<file path="src/rtl/fetch_decode_stage_pkg.sv">
// Shared xgriscv defines for the fetch/decode slice.
// Holds the default XLEN, reset PC and bubble encoding, the RV32 instruction
// field bit positions, and the fetch FSM state encoding.
package fetch_decode_stage_pkg;

    localparam int          DEF_XLEN      = 32;
    localparam logic [31:0] DEF_RESET_PC  = 32'h0000_0000;
    localparam logic [31:0] DEF_NOP_INSTR = 32'h0000_0013;  // addi x0,x0,0

    localparam int OPCODE_LSB = 0;
    localparam int OPCODE_MSB = 6;
    localparam int RD_LSB     = 7;
    localparam int RD_MSB     = 11;
    localparam int FUNCT3_LSB = 12;
    localparam int FUNCT3_MSB = 14;
    localparam int RS1_LSB    = 15;
    localparam int RS1_MSB    = 19;
    localparam int IMM12_LSB  = 20;
    localparam int IMM12_MSB  = 31;
    localparam int FUNCT7_LSB = 25;
    localparam int FUNCT7_MSB = 31;

    typedef enum logic {
        FETCH_REQ  = 1'b0,
        FETCH_WAIT = 1'b1
    } fetch_state_e;

endpackage

</file>
<file path="src/rtl/fetch_skid_buf.sv">
// One-entry {instr, pc} holding buffer between instruction return and the
// decode register, used while decode is stalled.
// Ports:
//   clk, reset           clock, async active-high reset
//   write                capture write_instr/write_pc, mark full
//   read                 entry consumed, mark empty (write wins if both)
//   clear                drop the entry (highest priority)
//   write_instr/pc       incoming entry
//   full                 entry valid
//   instr/pc             stored entry
module fetch_skid_buf
    import fetch_decode_stage_pkg::*;
#(
    parameter int XLEN = DEF_XLEN
) (
    input  logic            clk,
    input  logic            reset,
    input  logic            write,
    input  logic            read,
    input  logic            clear,
    input  logic [31:0]     write_instr,
    input  logic [XLEN-1:0] write_pc,
    output logic            full,
    output logic [31:0]     instr,
    output logic [XLEN-1:0] pc
);

    always_ff @(posedge clk or posedge reset) begin
        if (reset) begin
            full  <= 1'b0;
            instr <= '0;
            pc    <= '0;
        end else begin
            if (clear)
                full <= 1'b0;
            else if (write)
                full <= 1'b1;
            else if (read)
                full <= 1'b0;

            if (write && !clear) begin
                instr <= write_instr;
                pc    <= write_pc;
            end
        end
    end

endmodule

</file>
<file path="src/rtl/fetch_decode_stage.sv">
// xgriscv IF stage plus IF/ID pipeline register.
// Issues single-outstanding instruction fetches, buffers one returned word
// while decode stalls, and presents decoded fields to the controller.
//
// state      | meaning
// -----------+-------------------------------------------------------------
// FETCH_REQ  | offering a request at pc_f (when buffer empty)
// FETCH_WAIT | request accepted, waiting for the response (kill = discard it)
//
// Ports:
//   clk, reset                   clock, async active-high reset
//   imem_req_valid/ready/addr    fetch request handshake
//   imem_rsp_valid/data          instruction return
//   stall_d                      hold the decode register
//   redirect_valid/pc            taken branch / jump target
//   valid_d, instr_d, pc_d       decode slot contents
//   pcplus4_d                    pc_d + 4
//   opcode_d .. imm12_d          field slices of instr_d
module fetch_decode_stage
    import fetch_decode_stage_pkg::*;
#(
    parameter int               XLEN      = DEF_XLEN,
    parameter logic [XLEN-1:0]  RESET_PC  = XLEN'(DEF_RESET_PC),
    parameter logic [31:0]      NOP_INSTR = DEF_NOP_INSTR
) (
    input  logic            clk,
    input  logic            reset,
    output logic            imem_req_valid,
    input  logic            imem_req_ready,
    output logic [XLEN-1:0] imem_addr,
    input  logic            imem_rsp_valid,
    input  logic [31:0]     imem_rsp_data,
    input  logic            stall_d,
    input  logic            redirect_valid,
    input  logic [XLEN-1:0] redirect_pc,
    output logic            valid_d,
    output logic [31:0]     instr_d,
    output logic [XLEN-1:0] pc_d,
    output logic [XLEN-1:0] pcplus4_d,
    output logic [6:0]      opcode_d,
    output logic [2:0]      funct3_d,
    output logic [6:0]      funct7_d,
    output logic [4:0]      rd_d,
    output logic [4:0]      rs1_d,
    output logic [11:0]     imm12_d
);

    fetch_state_e    state, state_nx;
    logic            kill, kill_nx;
    logic [XLEN-1:0] pc_f, pc_nx;

    logic            handshake;
    logic            rsp_take;
    logic            deliver;
    logic [XLEN-1:0] deliver_pc;
    logic [XLEN-1:0] redirect_target;

    logic            buf_full;
    logic [31:0]     buf_instr;
    logic [XLEN-1:0] buf_pc;
    logic            buf_write;
    logic            buf_read;

    assign redirect_target = redirect_pc & ~XLEN'(3);
    // pc_f only moves in WAIT on a redirect, and that also kills the response,
    // so a delivered word always belongs to pc_f - 4.
    assign deliver_pc      = pc_f - XLEN'(4);

    always_comb begin
        imem_req_valid = !reset && (state == FETCH_REQ) && !buf_full && !kill;
        imem_addr      = pc_f;
        handshake      = imem_req_valid && imem_req_ready;
        rsp_take       = (state == FETCH_WAIT) && imem_rsp_valid;
        deliver        = rsp_take && !kill && !redirect_valid;
        buf_write      = deliver && (stall_d || buf_full);
        buf_read       = !stall_d && buf_full && !redirect_valid;
    end

    always_comb begin
        state_nx = state;
        kill_nx  = kill;
        pc_nx    = pc_f;

        case (state)
            FETCH_REQ: begin
                if (handshake) begin
                    pc_nx    = pc_f + XLEN'(4);
                    state_nx = FETCH_WAIT;
                end
            end
            FETCH_WAIT: begin
                if (imem_rsp_valid) begin
                    kill_nx  = 1'b0;
                    state_nx = FETCH_REQ;
                end
            end
        endcase

        if (redirect_valid) begin
            pc_nx = redirect_target;
            if (rsp_take) begin
                // the arriving response is simply dropped; nothing left in flight
                kill_nx  = 1'b0;
                state_nx = FETCH_REQ;
            end else if ((state == FETCH_WAIT) || handshake) begin
                kill_nx  = 1'b1;
                state_nx = FETCH_WAIT;
            end else begin
                kill_nx  = 1'b0;
                state_nx = FETCH_REQ;
            end
        end
    end

    always_ff @(posedge clk or posedge reset) begin
        if (reset) begin
            state <= FETCH_REQ;
            kill  <= 1'b0;
            pc_f  <= RESET_PC;
        end else begin
            state <= state_nx;
            kill  <= kill_nx;
            pc_f  <= pc_nx;
        end
    end

    fetch_skid_buf #(.XLEN(XLEN)) u_skid (
        .clk         (clk),
        .reset       (reset),
        .write       (buf_write),
        .read        (buf_read),
        .clear       (redirect_valid),
        .write_instr (imem_rsp_data),
        .write_pc    (deliver_pc),
        .full        (buf_full),
        .instr       (buf_instr),
        .pc          (buf_pc)
    );

    // Bubbles keep pc_d so it still names the last real slot position.
    always_ff @(posedge clk or posedge reset) begin
        if (reset) begin
            valid_d <= 1'b0;
            instr_d <= NOP_INSTR;
            pc_d    <= '0;
        end else if (redirect_valid) begin
            valid_d <= 1'b0;
            instr_d <= NOP_INSTR;
        end else if (!stall_d) begin
            if (buf_full) begin
                valid_d <= 1'b1;
                instr_d <= buf_instr;
                pc_d    <= buf_pc;
            end else if (deliver) begin
                valid_d <= 1'b1;
                instr_d <= imem_rsp_data;
                pc_d    <= deliver_pc;
            end else begin
                valid_d <= 1'b0;
                instr_d <= NOP_INSTR;
            end
        end
    end

    assign pcplus4_d = pc_d + XLEN'(4);
    assign opcode_d  = instr_d[OPCODE_MSB:OPCODE_LSB];
    assign funct3_d  = instr_d[FUNCT3_MSB:FUNCT3_LSB];
    assign funct7_d  = instr_d[FUNCT7_MSB:FUNCT7_LSB];
    assign rd_d      = instr_d[RD_MSB:RD_LSB];
    assign rs1_d     = instr_d[RS1_MSB:RS1_LSB];
    assign imm12_d   = instr_d[IMM12_MSB:IMM12_LSB];

endmodule

</file>
<file path="config.mk">
export PLATFORM = asap7
export DESIGN_NAME = fetch_decode_stage
export DESIGN_NICKNAME = d
export VERILOG_FILES = /design/src/rtl/fetch_decode_stage_pkg.sv /design/src/rtl/fetch_skid_buf.sv /design/src/rtl/fetch_decode_stage.sv
export SDC_FILE = /design/constraint.sdc
export NUM_CORES = 1
export LEC_CHECK = 0
export BUFFER_PORTS_ARGS = -buffer_cell BUFx4_ASAP7_75t_R
export CORE_MARGIN = 1
export CORE_UTILIZATION = 35
export CORNER = WC
export CTS_CLUSTER_SIZE = 20
export DETAILED_ROUTE_END_ITERATION = 6
export GPL_TIMING_DRIVEN = 0
export HOLD_SLACK_MARGIN = 10.0
export PLACE_DENSITY = 0.63
export SETUP_SLACK_MARGIN = 40.0
export SYNTH_ARGS = -nofsm -noshare
export SYNTH_HDL_FRONTEND = slang
export SYNTH_SLANG_ARGS = --single-unit
</file>
<file path="constraint.sdc">
# times in ps, capacitances in fF
create_clock -name clk -period 1940 [get_ports clk]
set_input_delay 291 -clock clk [delete_from_list [all_inputs] [get_ports clk]]
set_output_delay 291 -clock clk [all_outputs]
set_load 0.5 [all_outputs]
</file>
### Word-level counts from Yosys, hierarchy flattened

Cells that the tools add are included.

| storage, ports and cells | value |
|---|---|
| flip-flop bits (word level) | 164 |
| bits in latches | 0 |
| RAM bits | 0 |
| bits in read-only memories | 0 |
| input bits | 70 |
| output and inout port bits | 169 |
| logic and storage cells | 68 |
| memories | 0 |

| cells by class | value |
|---|---|
| add/subtract/negate cells | 3 |
| multiply operators | 0 |
| divide/modulo/power cells | 0 |
| $lt $le $gt $ge | 0 |
| equal/unequal tests | 2 |
| shift-type cells | 0 |
| multiplexer cells | 25 |
| bitwise operators | 3 |
| reductions and logical operators | 26 |

Operators by type and width:

| cell | number |
|---|---|
| two-way mux 32 bit | 9 |
| adder 32 x 3 -> 32 bit (second input constant) | 2 |
| subtractor 32 x 3 -> 32 bit (second input constant) | 1 |
| two-way mux 1 bit | 15 |
| logical AND 1 bit | 11 |
| nonzero test 2 bit | 4 |
| zero test 1 bit | 5 |
| AND reduction 2 bit | 2 |
| inverter 1 bit | 3 |
| AND reduction 3 bit | 1 |
| nonzero test 3 bit | 1 |
| logical OR 1 bit | 2 |
| != test 2 x 1 -> 1 bit (second input constant) | 1 |
| != test 2 bit (second input constant) | 1 |
| case mux 1 bit (2 select lines) | 1 |

### Depth between registers and ports, before layout

Gate-level depths: netlist (run 1).

| logic depth | value |
|---|---|
| depth in word-level cells | 9 |
| gate-level depth with buffers | 7 |
| gate-level depth less buffers | 5 |

### By module

A second synthesis (run 1) with hierarchy kept.

| second synthesis, totals | value |
|---|---|
| cell total of the unflattened synthesis | 1074 |
| area total of the unflattened synthesis | 148.118 um2 |

By module, submodules not included:

| module | instances | cells each | area each (um2) | seq. area each (um2) |
|---|---|---|---|---|
| fetch_decode_stage | 1 | 790 | 105.268 | 36.771 |
| fetch_skid_buf | 1 | 284 | 42.851 | 24.640 |

### Worst setup path before layout (run 1)

No wires, ideal clock.

| timing path | value |
|---|---|
| path type | input-to-output |
| from | input port reset |
| to | output port imem_req_valid |
| arrival time | 1187.1 ps |
| slack | 461.9 ps |
| stages | 2 |
| cells stage by stage | INVx1 AND4x1 |

| between the ends | value |
|---|---|
| word-level cells in the longest chain between the ends | 4 |

RTL lines:

| element | RTL line | text |
|---|---|---|
| start, declared | fetch_decode_stage.sv:27 | `input logic reset,` |
| zero test 1 bit (no line) | n/a |  |
| logical AND 1 bit (3 in series) | fetch_decode_stage.sv:70 | `imem_req_valid = !reset && (state == FETCH_REQ) && !buf_full && !kill;` |
| end, declared | fetch_decode_stage.sv:28 | `output logic imem_req_valid,` |

Every way passes these cells.

### Worst setup path after layout (run 1)

| timing path | value |
|---|---|
| from | register pc_d[3] |
| to | output port pcplus4_d[31] |

| between the ends | value |
|---|---|
| word-level cells in the longest chain between the ends | 1 |

RTL lines:

| element | RTL line | text |
|---|---|---|
| start, declared | fetch_decode_stage.sv:38 | `output logic [XLEN-1:0] pc_d,` |
| start signal, assigned | fetch_decode_stage.sv:153 | `pc_d <= buf_pc;` |
| start signal, assigned | fetch_decode_stage.sv:157 | `pc_d <= deliver_pc;` |
| adder 32 x 3 -> 32 bit | fetch_decode_stage.sv:165 | `assign pcplus4_d = pc_d + XLEN'(4);` |
| end, declared | fetch_decode_stage.sv:39 | `output logic [XLEN-1:0] pcplus4_d,` |

Every way passes these cells.

==> run summary, run 1 <==
status - complete, no violations
Fill cells - 2109
via/cell ratio - 6.76
Crit path depth - 7
IO Count - 239
HPWL after DPL - 2750 um
total power - 303 uW
Worst Hold Launch - instr_d[7]
DR WL/cell - 2.23 um
Total GRT Usage - 0.0872
Period minus WS final - 990 ps
synthesized area per cell - 0.140 sq um
first-pass GRT wire length - 5300 um
Worst EP arrival - 699 ps
Post-Syn Area - 138 sq um
buffers added on ports - 229
M3 Routed Length - 1620 um
grt total ovfl - 0
Hold Crit Class - reg2reg
Seq cells post-synth - 158
RR Endpoint - imem_addr[29]
Post-CTS Resized - 0
Register-to-Register Setup Slack - 1396 ps
wire length on M2 - 1410 um
largest net degree at the start of global routing - 41
CP top delay family - simple AND/OR/NAND/NOR gates
Synth warnings - 1
number of buffers created by CTS - 17
Max stage delay cell, worst path - DFFASRHQNx1
WS Path Type - reg2out
Slew HR - 0.635
hold-fix buffers at CTS - 0
MaxCap Viol Count - 0
CTS Buffer Depth - 2
Site Rows - 73
Seq/Total Area, Yosys - 0.434
TritonRoute pass-1 iters - 4
die height - 21.9 um
worst r2r src - imem_addr[6]
most common cell after layout, fill and taps aside - BUFx4
startpoint types - flip-flop
DR iter-0 viols - 181
clock sink total - 158
crit path buf inv count - 2
Peak VDD IR - 0.000709 V
CP peak stage delay - 126 ps
Slew Viols, Final - 0
sequence of cells on the critical path - OR5x1, OR3x1, BUFx2, OR3x1, OR5x1, XNOR2x1, BUFx4
CP max FO - 8
WHS Endpoint - instr_d[7]
area grow syn2layout - 29.7%
drt total wl - 3470 um
GPL Wtd Cong - 0.567
CTS root buffer - BUFx4
Clk Latency, worst-skew pair - 127 ps
leakage - 2060 nW
TNS Setup - 0 ps
Final Skew - 8.69 ps
reg2reg path depth - 6
vias in the first global route - 9516
H-tree depth - 4
die area - 478 sq um
cell count after synthesis - 985
unrepaired setup endpoints after global routing - false
Fmax - 1010 MHz
CP Capture Type - primary output
Reg clk slew, reported paths - 25 ps
Initial Util - 0.353
Vias - 10500
Final #Nets - 1469
period utilisation layout - 0.510
Post-CTS Setup Bufs - 0
Distinct cells, synth - 33
Routed Antenna Nets - 0
most frequent cells in the layout - 230 x BUFx4, 158 x DFFASRHQNx1, 158 x TIEHIx1, 143 x INVx1, 107 x BUFx2
FF/Latch Area - 59.9 sq um
CP required - 1649 ps
Worst-Margin Slew - 117 ps
die width - 21.9 um
M4 WL - 316 um
Final setup viols - 0
Core ar. - 391 sq um
pwr/cell area - 1690 nW/um^2
Hold Fails Final Rpt - 0
hold depth - 1
DRC Markers - 0
area of the multi-input gates - 63.6 sq um
CTS tree - done
Diodes inserted - 0
share of cells above drive strength 1 - 0.438
worst reg2reg max path, stage delays in order, from the launching register on:
cell and delay, ps:
DFFASRHQNx1 132, OR5x1 104, OR5x1 89, BUFx3 47, OR5x1 84, XNOR2x1 22, AO21x1 33
cells in the mapped netlist:
cell type    instances  share of area
AND5x1               7         0.0059
BUFx4f               1        0.00084
OAI21x1             18          0.015
DFFASRHQNx1        158           0.43
AOI21x1             12          0.010
AO31x2               3         0.0051
NOR2x1               5         0.0032
AND2x2              51          0.032
INVx1              144          0.046
AO21x1              52          0.033
TIELOx1              1        0.00032
XOR2x2               1         0.0012
BUFx6f               1         0.0011
OA21x2              81          0.060
MAJx2                1        0.00095
OR2x2                9         0.0057
OR3x1               49          0.031
OR4x1               14          0.010
BUFx2              106          0.056
NAND3x1              4         0.0046
BUFx3                2         0.0013
OA211x2              6         0.0051
OAI22x1             29          0.031
OR5x1               15          0.013
OA22x2              31          0.033
TIEHIx1              1        0.00032
AND3x1              18          0.011
AND4x1              21          0.016
NAND2x1             62          0.039
AOI22x1             13          0.014
AOI221x1             1         0.0015
XNOR2x1              8          0.010
XNOR2x2             60          0.070
power breakdown:
| part | total, mW | internal (mW) | switching, mW |
|---|---|---|---|
| logic | 0.117 | 0.0750 | 0.0405 |
| registers | 0.120 | 0.0991 | 0.0204 |
| clock network | 0.0658 | 0.0334 | 0.0322 |
| total | 0.303 | 0.208 | 0.0931 |
kinds of logic (layout without fill, tap and decap cells):
group	Yosys count	in the layout	synth area share
XOR/XNOR	69	69	0.0810
other	2	164	0.000634
buffers and inverters	254	519	0.105
flip-flops	158	158	0.434
AND/OR/NAND/NOR	255	255	0.172
AO/OA/AOI/OAI	246	246	0.207
adder cells (fa/ha/maj)	1	1	0.000950
registers in the layout, indices dropped and copies added, names as in the netlist:
register and count:
instr_d 32, u_skid.instr 32, valid_d 1, state 1
kill 1, u_skid.full 1, pc_d 30, u_skid.pc 30
imem_addr 30
worst max path at each step:
| stage | startpoint | endpoint |
|---|---|---|
| 4_1_cts | pc_d[3] | pcplus4_d[31] |
| 3_3_place_gp | reset | imem_req_valid |
| 5_1_grt | pc_d[3] | pcplus4_d[31] |
| 3_5_place_dp | pc_d[3] | pcplus4_d[31] |
| 6_report | pc_d[3] | pcplus4_d[31] |
| 2_1_floorplan | reset | imem_req_valid |
through the flow:
stage	hold slack, ps	utilization	worst slack (ps)	cells	cell area (sq um)
floorplan	77.9	-	462	1147	145
global placement	81.5	0.442	116	1522	173
detailed placement	82.0	0.446	1089	1526	174
CTS	81.7	0.458	949	1558	179
global route	84.2	0.458	926	1558	179
finish	81.0	0.458	950	1558	179
per-layer routing:
layer,share of wire,global-route usage,up-vias
M1,-,-,3899
M2,0.41,0.212,5852
M3,0.47,0.165,641
M4,0.091,0.0272,142
M5,0.035,0.0240,0
M6,0,0,0
M7,0,0,-
layout make-up:
class	instances	share of cell area
Timing Repair Buffer	233	0.138
Inverter	144	0.0354
Clock inverter	13	0.00741
Clock buffer	19	0.0202
Multi-Input combinational cell	571	0.355
Sequential cell	158	0.335
Tap cell	146	0.0238
Buffer	110	0.0456
Tie cell	164	0.0401
(Power assumes the default switching activity.)
==> run 2: changes to the inputs <==
--- a/config.mk
+++ b/config.mk
@@ -13,7 +13,7 @@
 export DETAILED_ROUTE_END_ITERATION = 6
 export GPL_TIMING_DRIVEN = 0
 export HOLD_SLACK_MARGIN = 10.0
-export PLACE_DENSITY = 0.63
+export PLACE_DENSITY = 0.65
 export SETUP_SLACK_MARGIN = 40.0
 export SYNTH_ARGS = -nofsm -noshare
 export SYNTH_HDL_FRONTEND = slang
==> constraint.sdc (replaced) <==
# times in ps, capacitances in fF
create_clock -name clk -period 820 [get_ports clk]
set_input_delay 123 -clock clk [delete_from_list [all_inputs] [get_ports clk]]
set_output_delay 123 -clock clk [all_outputs]
set_load 0.5 [all_outputs]
==> run summary, run 2 (synthesis gave the netlist of run 1 again) <==
status - complete, no violations
Largest regs - instr_d (32), u_skid.instr (32)
CTS Buffer Depth - 2
Total GRT Usage - 0.0875
Site Rows - 73
Slew HR - 0.658
share of cells above drive strength 1 - 0.444
sequence of cells on the critical path - OR5x1, OR3x1, BUFx3, OR3x2, OR5x1, XNOR2x1, BUFx4
Peak VDD IR - 0.00129 V
Slew Viols, Final - 0
TritonRoute pass-1 iters - 4
H-tree depth - 4
Initial Util - 0.353
CP max FO - 8
Final Skew - 8.92 ps
CP required - 697 ps
clock sink total - 158
Hold Crit Class - in2reg
CTS root buffer - BUFx4
DR WL/cell - 2.22 um
Vias - 10600
startpoint types - flip-flop
number of buffers created by CTS - 17
Max stage delay cell, worst path - DFFASRHQNx1
design area - 182 sq um
Register-to-Register Setup Slack - 282 ps
final setup margin - 60.0 ps
most common cell after layout, fill and taps aside - BUFx4
Top cell by count, worst path - OR5x1
die area - 478 sq um
TNS Setup - 0 ps
Clk Latency, worst-skew pair - 129 ps
DR iter-0 viols - 224
Worst-Margin Slew - 110 ps
pwr/cell area - 4030 nW/um^2
RR Endpoint - imem_addr[27]
Period minus WS final - 760 ps
Routed Antenna Nets - 0
pre-CTS setup slack - 141 ps
first-pass GRT wire length - 5290 um
die width - 21.9 um
leakage - 2090 nW
MaxCap Viol Count - 0
via/cell ratio - 6.77
CTS tree - done
Worst EP arrival - 637 ps
CP Capture Type - primary output
Reg clk slew, reported paths - 26 ps
Core ar. - 391 sq um
DP Cell Count - 1525
hold depth - 2
total power - 733 uW
Non-Filler Instances - 1570
WHS Endpoint - imem_addr[20]
most frequent cells in the layout - 230 x BUFx4, 158 x DFFASRHQNx1, 158 x TIEHIx1, 143 x INVx1, 118 x BUFx2
period utilisation layout - 0.927
DP Area - 174 sq um
Final setup viols - 0
Hold Fails Final Rpt - 0
vias in the first global route - 9641
Final #Nets - 1481
drt total wl - 3480 um
reg2reg path depth - 6
GPL Wtd Cong - 0.566
IO Count - 239
area grow syn2layout - 31.6%
HPWL after DPL - 2740 um
Diodes inserted - 0
Fmax - 1320 MHz
CP peak stage delay - 102 ps
DRC Markers - 0
worst r2r src - imem_addr[6]
grt total ovfl - 0
WS Path Type - reg2out
unrepaired setup endpoints after global routing - false
largest net degree at the start of global routing - 52
buffers added on ports - 229
die height - 21.9 um
Worst Hold Launch - redirect_pc[20]
## run 2: layout make-up
type,count,area (sq um)
buffer,110,8.18
clock buffer,20,3.98
clock inverter,12,2.64
fill,1984,209
inverter,144,6.37
multi-input combinational,571,63.6
sequential,158,59.9
tap,146,4.26
tie,164,7.17
timing repair buffer,245,25.6
## run 2: worst max path at each step
stage / start / endpoint / slack, ps / cells past startpoint
detailed placement: pc_d[3] / pcplus4_d[31] / 141 / 7
CTS: pc_d[4] / pcplus4_d[31] / 43 / 7
global route: pc_d[6] / pcplus4_d[31] / 41 / 7
floorplan: reset / imem_req_valid / 99 / 2
global placement: reset / imem_req_valid / -113 / 4
finish: pc_d[2] / pcplus4_d[31] / 60 / 7
## run 2: worst max-delay path: cells and delay by family (launching register included)
kind                   cells  cell delay, ps
XOR/XNOR                   1              36
buffers and inverters      2              81
flip-flops                 1             102
AND/OR/NAND/NOR            4             288
## run 2: through the flow
stage / util / hold WS (ps)
after floorplan: - / 77.9
after global placement: 0.442 / 81.1
after detailed placement: 0.446 / 82.9
after CTS: 0.464 / 10.4
after global routing: 0.465 / 22.9
final: 0.465 / 34.7
## run 2: where the power goes
part	internal, mW	leakage [nW]	switching [mW]
Sequential	0.234	382	0.0455
Combinational	0.182	1600	0.102
Clock	0.0879	106	0.0797
## run 2: timing repair
item | in CTS | in global routing
hold buffers | 1 | 1
resized for setup | 0 | 2
pin swaps | 1 | 4
setup buffers | 6 | 5
setup endpoints to repair | 7 | 2
hold endpoints to repair | 1 | 10
## run 2: layer usage
metal	vias to the layer above	track usage	routed length, um
M5	0	0.0299	143
M1	3922	-	-
M7	-	0	0
M3	715	0.166	1610
M6	0	0	0
M4	156	0.0296	366
M2	5841	0.206	1360
==> run 3: changes to the inputs <==
--- a/config.mk
+++ b/config.mk
@@ -5,6 +5,7 @@
 export SDC_FILE = /design/constraint.sdc
 export NUM_CORES = 1
 export LEC_CHECK = 0
+export ABC_AREA = 1
 export BUFFER_PORTS_ARGS = -buffer_cell BUFx4_ASAP7_75t_R
 export CORE_MARGIN = 1
 export CORE_UTILIZATION = 35
@@ -13,7 +14,7 @@
 export DETAILED_ROUTE_END_ITERATION = 6
 export GPL_TIMING_DRIVEN = 0
 export HOLD_SLACK_MARGIN = 10.0
-export PLACE_DENSITY = 0.65
+export PLACE_DENSITY = 0.64
 export SETUP_SLACK_MARGIN = 40.0
 export SYNTH_ARGS = -nofsm -noshare
 export SYNTH_HDL_FRONTEND = slang
==> run summary, run 3 <==
Fmax - 1450 MHz
Initial Util - 0.353
TritonRoute pass-1 iters - 4
pwr/cell area - 3930 nW/um^2
largest net degree at the start of global routing - 57
hold-fix buffers at CTS - 0
area grow syn2layout - 26.0%
cell count after synthesis - 1183
Worst EP arrival - 568 ps
Final setup viols - 0
buffers added on ports - 229
Psw - 266 uW
Total GRT Usage - 0.0887
grt total ovfl - 0
Hold Fails Final Rpt - 0
Fill cells - 2310
largest area contributor in the netlist - DFFASRHQNx1
Top FF cell, synth - DFFASRHQNx1
Largest regs - instr_d (32), u_skid.instr (32)
drt total wl - 3880 um
HPWL after DPL - 3180 um
Slew HR - 0.565
die width - 23.2 um
Core ar. - 446 sq um
area share of the largest cell type after synthesis - 0.380
via/cell ratio - 6.48
status - complete, no violations
final core utilization - 0.445
Commonest cells post-synth - 158 x DFFASRHQNx1, 150 x NOR2x1, 138 x INVx1, 113 x NAND2x1, 103 x AO21x1
period utilisation layout - 0.843
Seq cells post-synth - 158
sw frac - 0.340
most common cell after layout, fill and taps aside - BUFx4
vias in the first global route - 10800
CP Capture Type - primary output
Post-CTS Setup Bufs - 0
Diodes inserted - 0
DR WL/cell - 2.20 um
CP required - 697 ps
Final Skew - 7.63 ps
unrepaired setup endpoints after global routing - false
number of buffers created by CTS - 17
DP Area - 193 sq um
Seq/Total Area, Yosys - 0.380
Hold Crit Class - in2async
Slew Viols, Final - 0
Clk pwr share - 0.202
Post-Syn Area - 158 sq um
Vias - 11400
Gate power share - 0.426
startpoint types - flip-flop
cell-internal power - 513 uW
Worst-Margin Slew - 139 ps
Routed Antenna Nets - 0
Reg clk slew, reported paths - 24 ps
Final #Nets - 1666
GPL Wtd Cong - 0.572
H-tree depth - 4
most frequent cells in the layout - 230 x BUFx4, 158 x DFFASRHQNx1, 158 x TIEHIx1, 150 x NOR2x1, 138 x INVx1
CTS root buffer - BUFx4
Clk Latency, worst-skew pair - 128 ps
CTS tree - done
die area - 539 sq um
FFs w/ async S/R, synth - 1.00
DRC Markers - 0
design area - 199 sq um
leakage - 2240 nW
M4 WL - 286 um
die height - 23.2 um
Reg power frac - 0.372
DR iter-0 viols - 252
most frequent cell after synthesis - DFFASRHQNx1
WS Path Type - reg2out
Site Rows - 78
IO Count - 239
first-pass GRT wire length - 5980 um
area of the multi-input gates - 80.0 sq um
M3 Routed Length - 1820 um
Peak VDD IR - 0.00189 V
FF/Latch Area - 59.9 sq um
share of cells above drive strength 1 - 0.338
MaxCap Viol Count - 0
synth top area cells - DFFASRHQNx1 38%, NOR2x1 8.3%, NAND2x1 6.3%
clock sink total - 158
wire length on M2 - 1590 um
synthesized area per cell - 0.133 sq um
Synth warnings - 1
Distinct cells, synth - 35
Post-CTS Resized - 0
Period minus WS final - 691 ps
final setup margin - 129 ps
WHS - 24.0 ps
CTS Buffer Depth - 2
CP max FO - 10
pre-CTS setup slack - 156 ps
==> run 3: cell types whose count changed after synthesis, sizes merged, moves of 18 or more <==
| cell | delta |
|---|---|
| AND4 | -18 |
| AO21 | +52 |
| AOI22 | +44 |
| INV | +18 |
| NAND2 | +66 |
| NOR2 | +155 |
| OA21 | -75 |
| OA22 | -31 |
| OAI21 | +49 |
| OR3 | -46 |
| XNOR2 | -68 |
| XOR2 | +46 |
==> run 3: area by class of cell <==
class | instances | share of cell area
Buffer | 117 | 0.0506
Tie cell | 164 | 0.0361
Inverter | 162 | 0.0380
Clock buffer | 23 | 0.0218
Sequential cell | 158 | 0.302
Tap cell | 156 | 0.0229
Clock inverter | 7 | 0.00316
Multi-Input combinational cell | 744 | 0.403
Timing Repair Buffer | 232 | 0.123
==> run 3: logic make-up after synthesis <==
kind of cell    count (synthesis)  synth area share
simple gates                  393             0.237
compound gates                304             0.223
buf+inv                       279             0.111
flops                         158             0.380
xor+xnor                       47            0.0479
other cells                     2          0.000555
==> run 3: routing by layer <==
| layer | vias up | track usage | part of all wire |
|---|---|---|---|
| M1 | 4398 | - | - |
| M2 | 6272 | 0.211 | 0.41 |
| M3 | 582 | 0.172 | 0.47 |
| M4 | 175 | 0.0233 | 0.074 |
| M5 | 2 | 0.0300 | 0.046 |
| M6 | 0 | 0 | 0.00026 |
| M7 | - | 0 | 0 |
==> run 3: path summary, 6_finish.rpt <==
kind / depth (start not counted) / from / end / slack (ps)
hold reg to reg: 1 / instr_d[2] / instr_d[2] / 81
setup / recovery: 9 / pc_d[2] / pcplus4_d[24] / 129
min in group clk: 3 / redirect_pc[14] / imem_addr[14] / 32
max in group asynchronous: 4 / reset / instr_d[1] / 555
hold / removal: 2 / reset / pc_d[31] / 24
setup reg to reg: 7 / imem_addr[2] / pc_d[18] / 353
==> run 3: critical path, stage by stage (launching register included) <==
cell and delay, ps:
DFFASRHQNx1 104, NOR2x1 35, AND2x2 43, NAND2x2 28, NOR2x2 33, BUFx4f 47, NAND3x2 30, NOR2x1 31
XOR2x2 53, BUFx4 33
==> run 3: per-stage QoR <==
| step | TNS, ps | power [mW] | instances |
|---|---|---|---|
| after detailed placement | 0 | 0.628 | 1732 |
| after CTS | 0 | 0.787 | 1762 |
| after global placement | -2200 | 0.624 | 1730 |
| after floorplan | 0 | 0.512 | 1345 |
| final | 0 | 0.781 | 1763 |
| after global routing | 0 | 0.815 | 1763 |
==> run 3: power groups by stage <==
stage / registers (mW) / logic (mW) / clock network (mW)
after global routing: 0.295 / 0.352 / 0.167
after CTS: 0.291 / 0.335 / 0.161
after floorplan: 0.287 / 0.225 / 0
final: 0.290 / 0.332 / 0.158
after detailed placement: 0.294 / 0.334 / 0
after global placement: 0.294 / 0.330 / 0
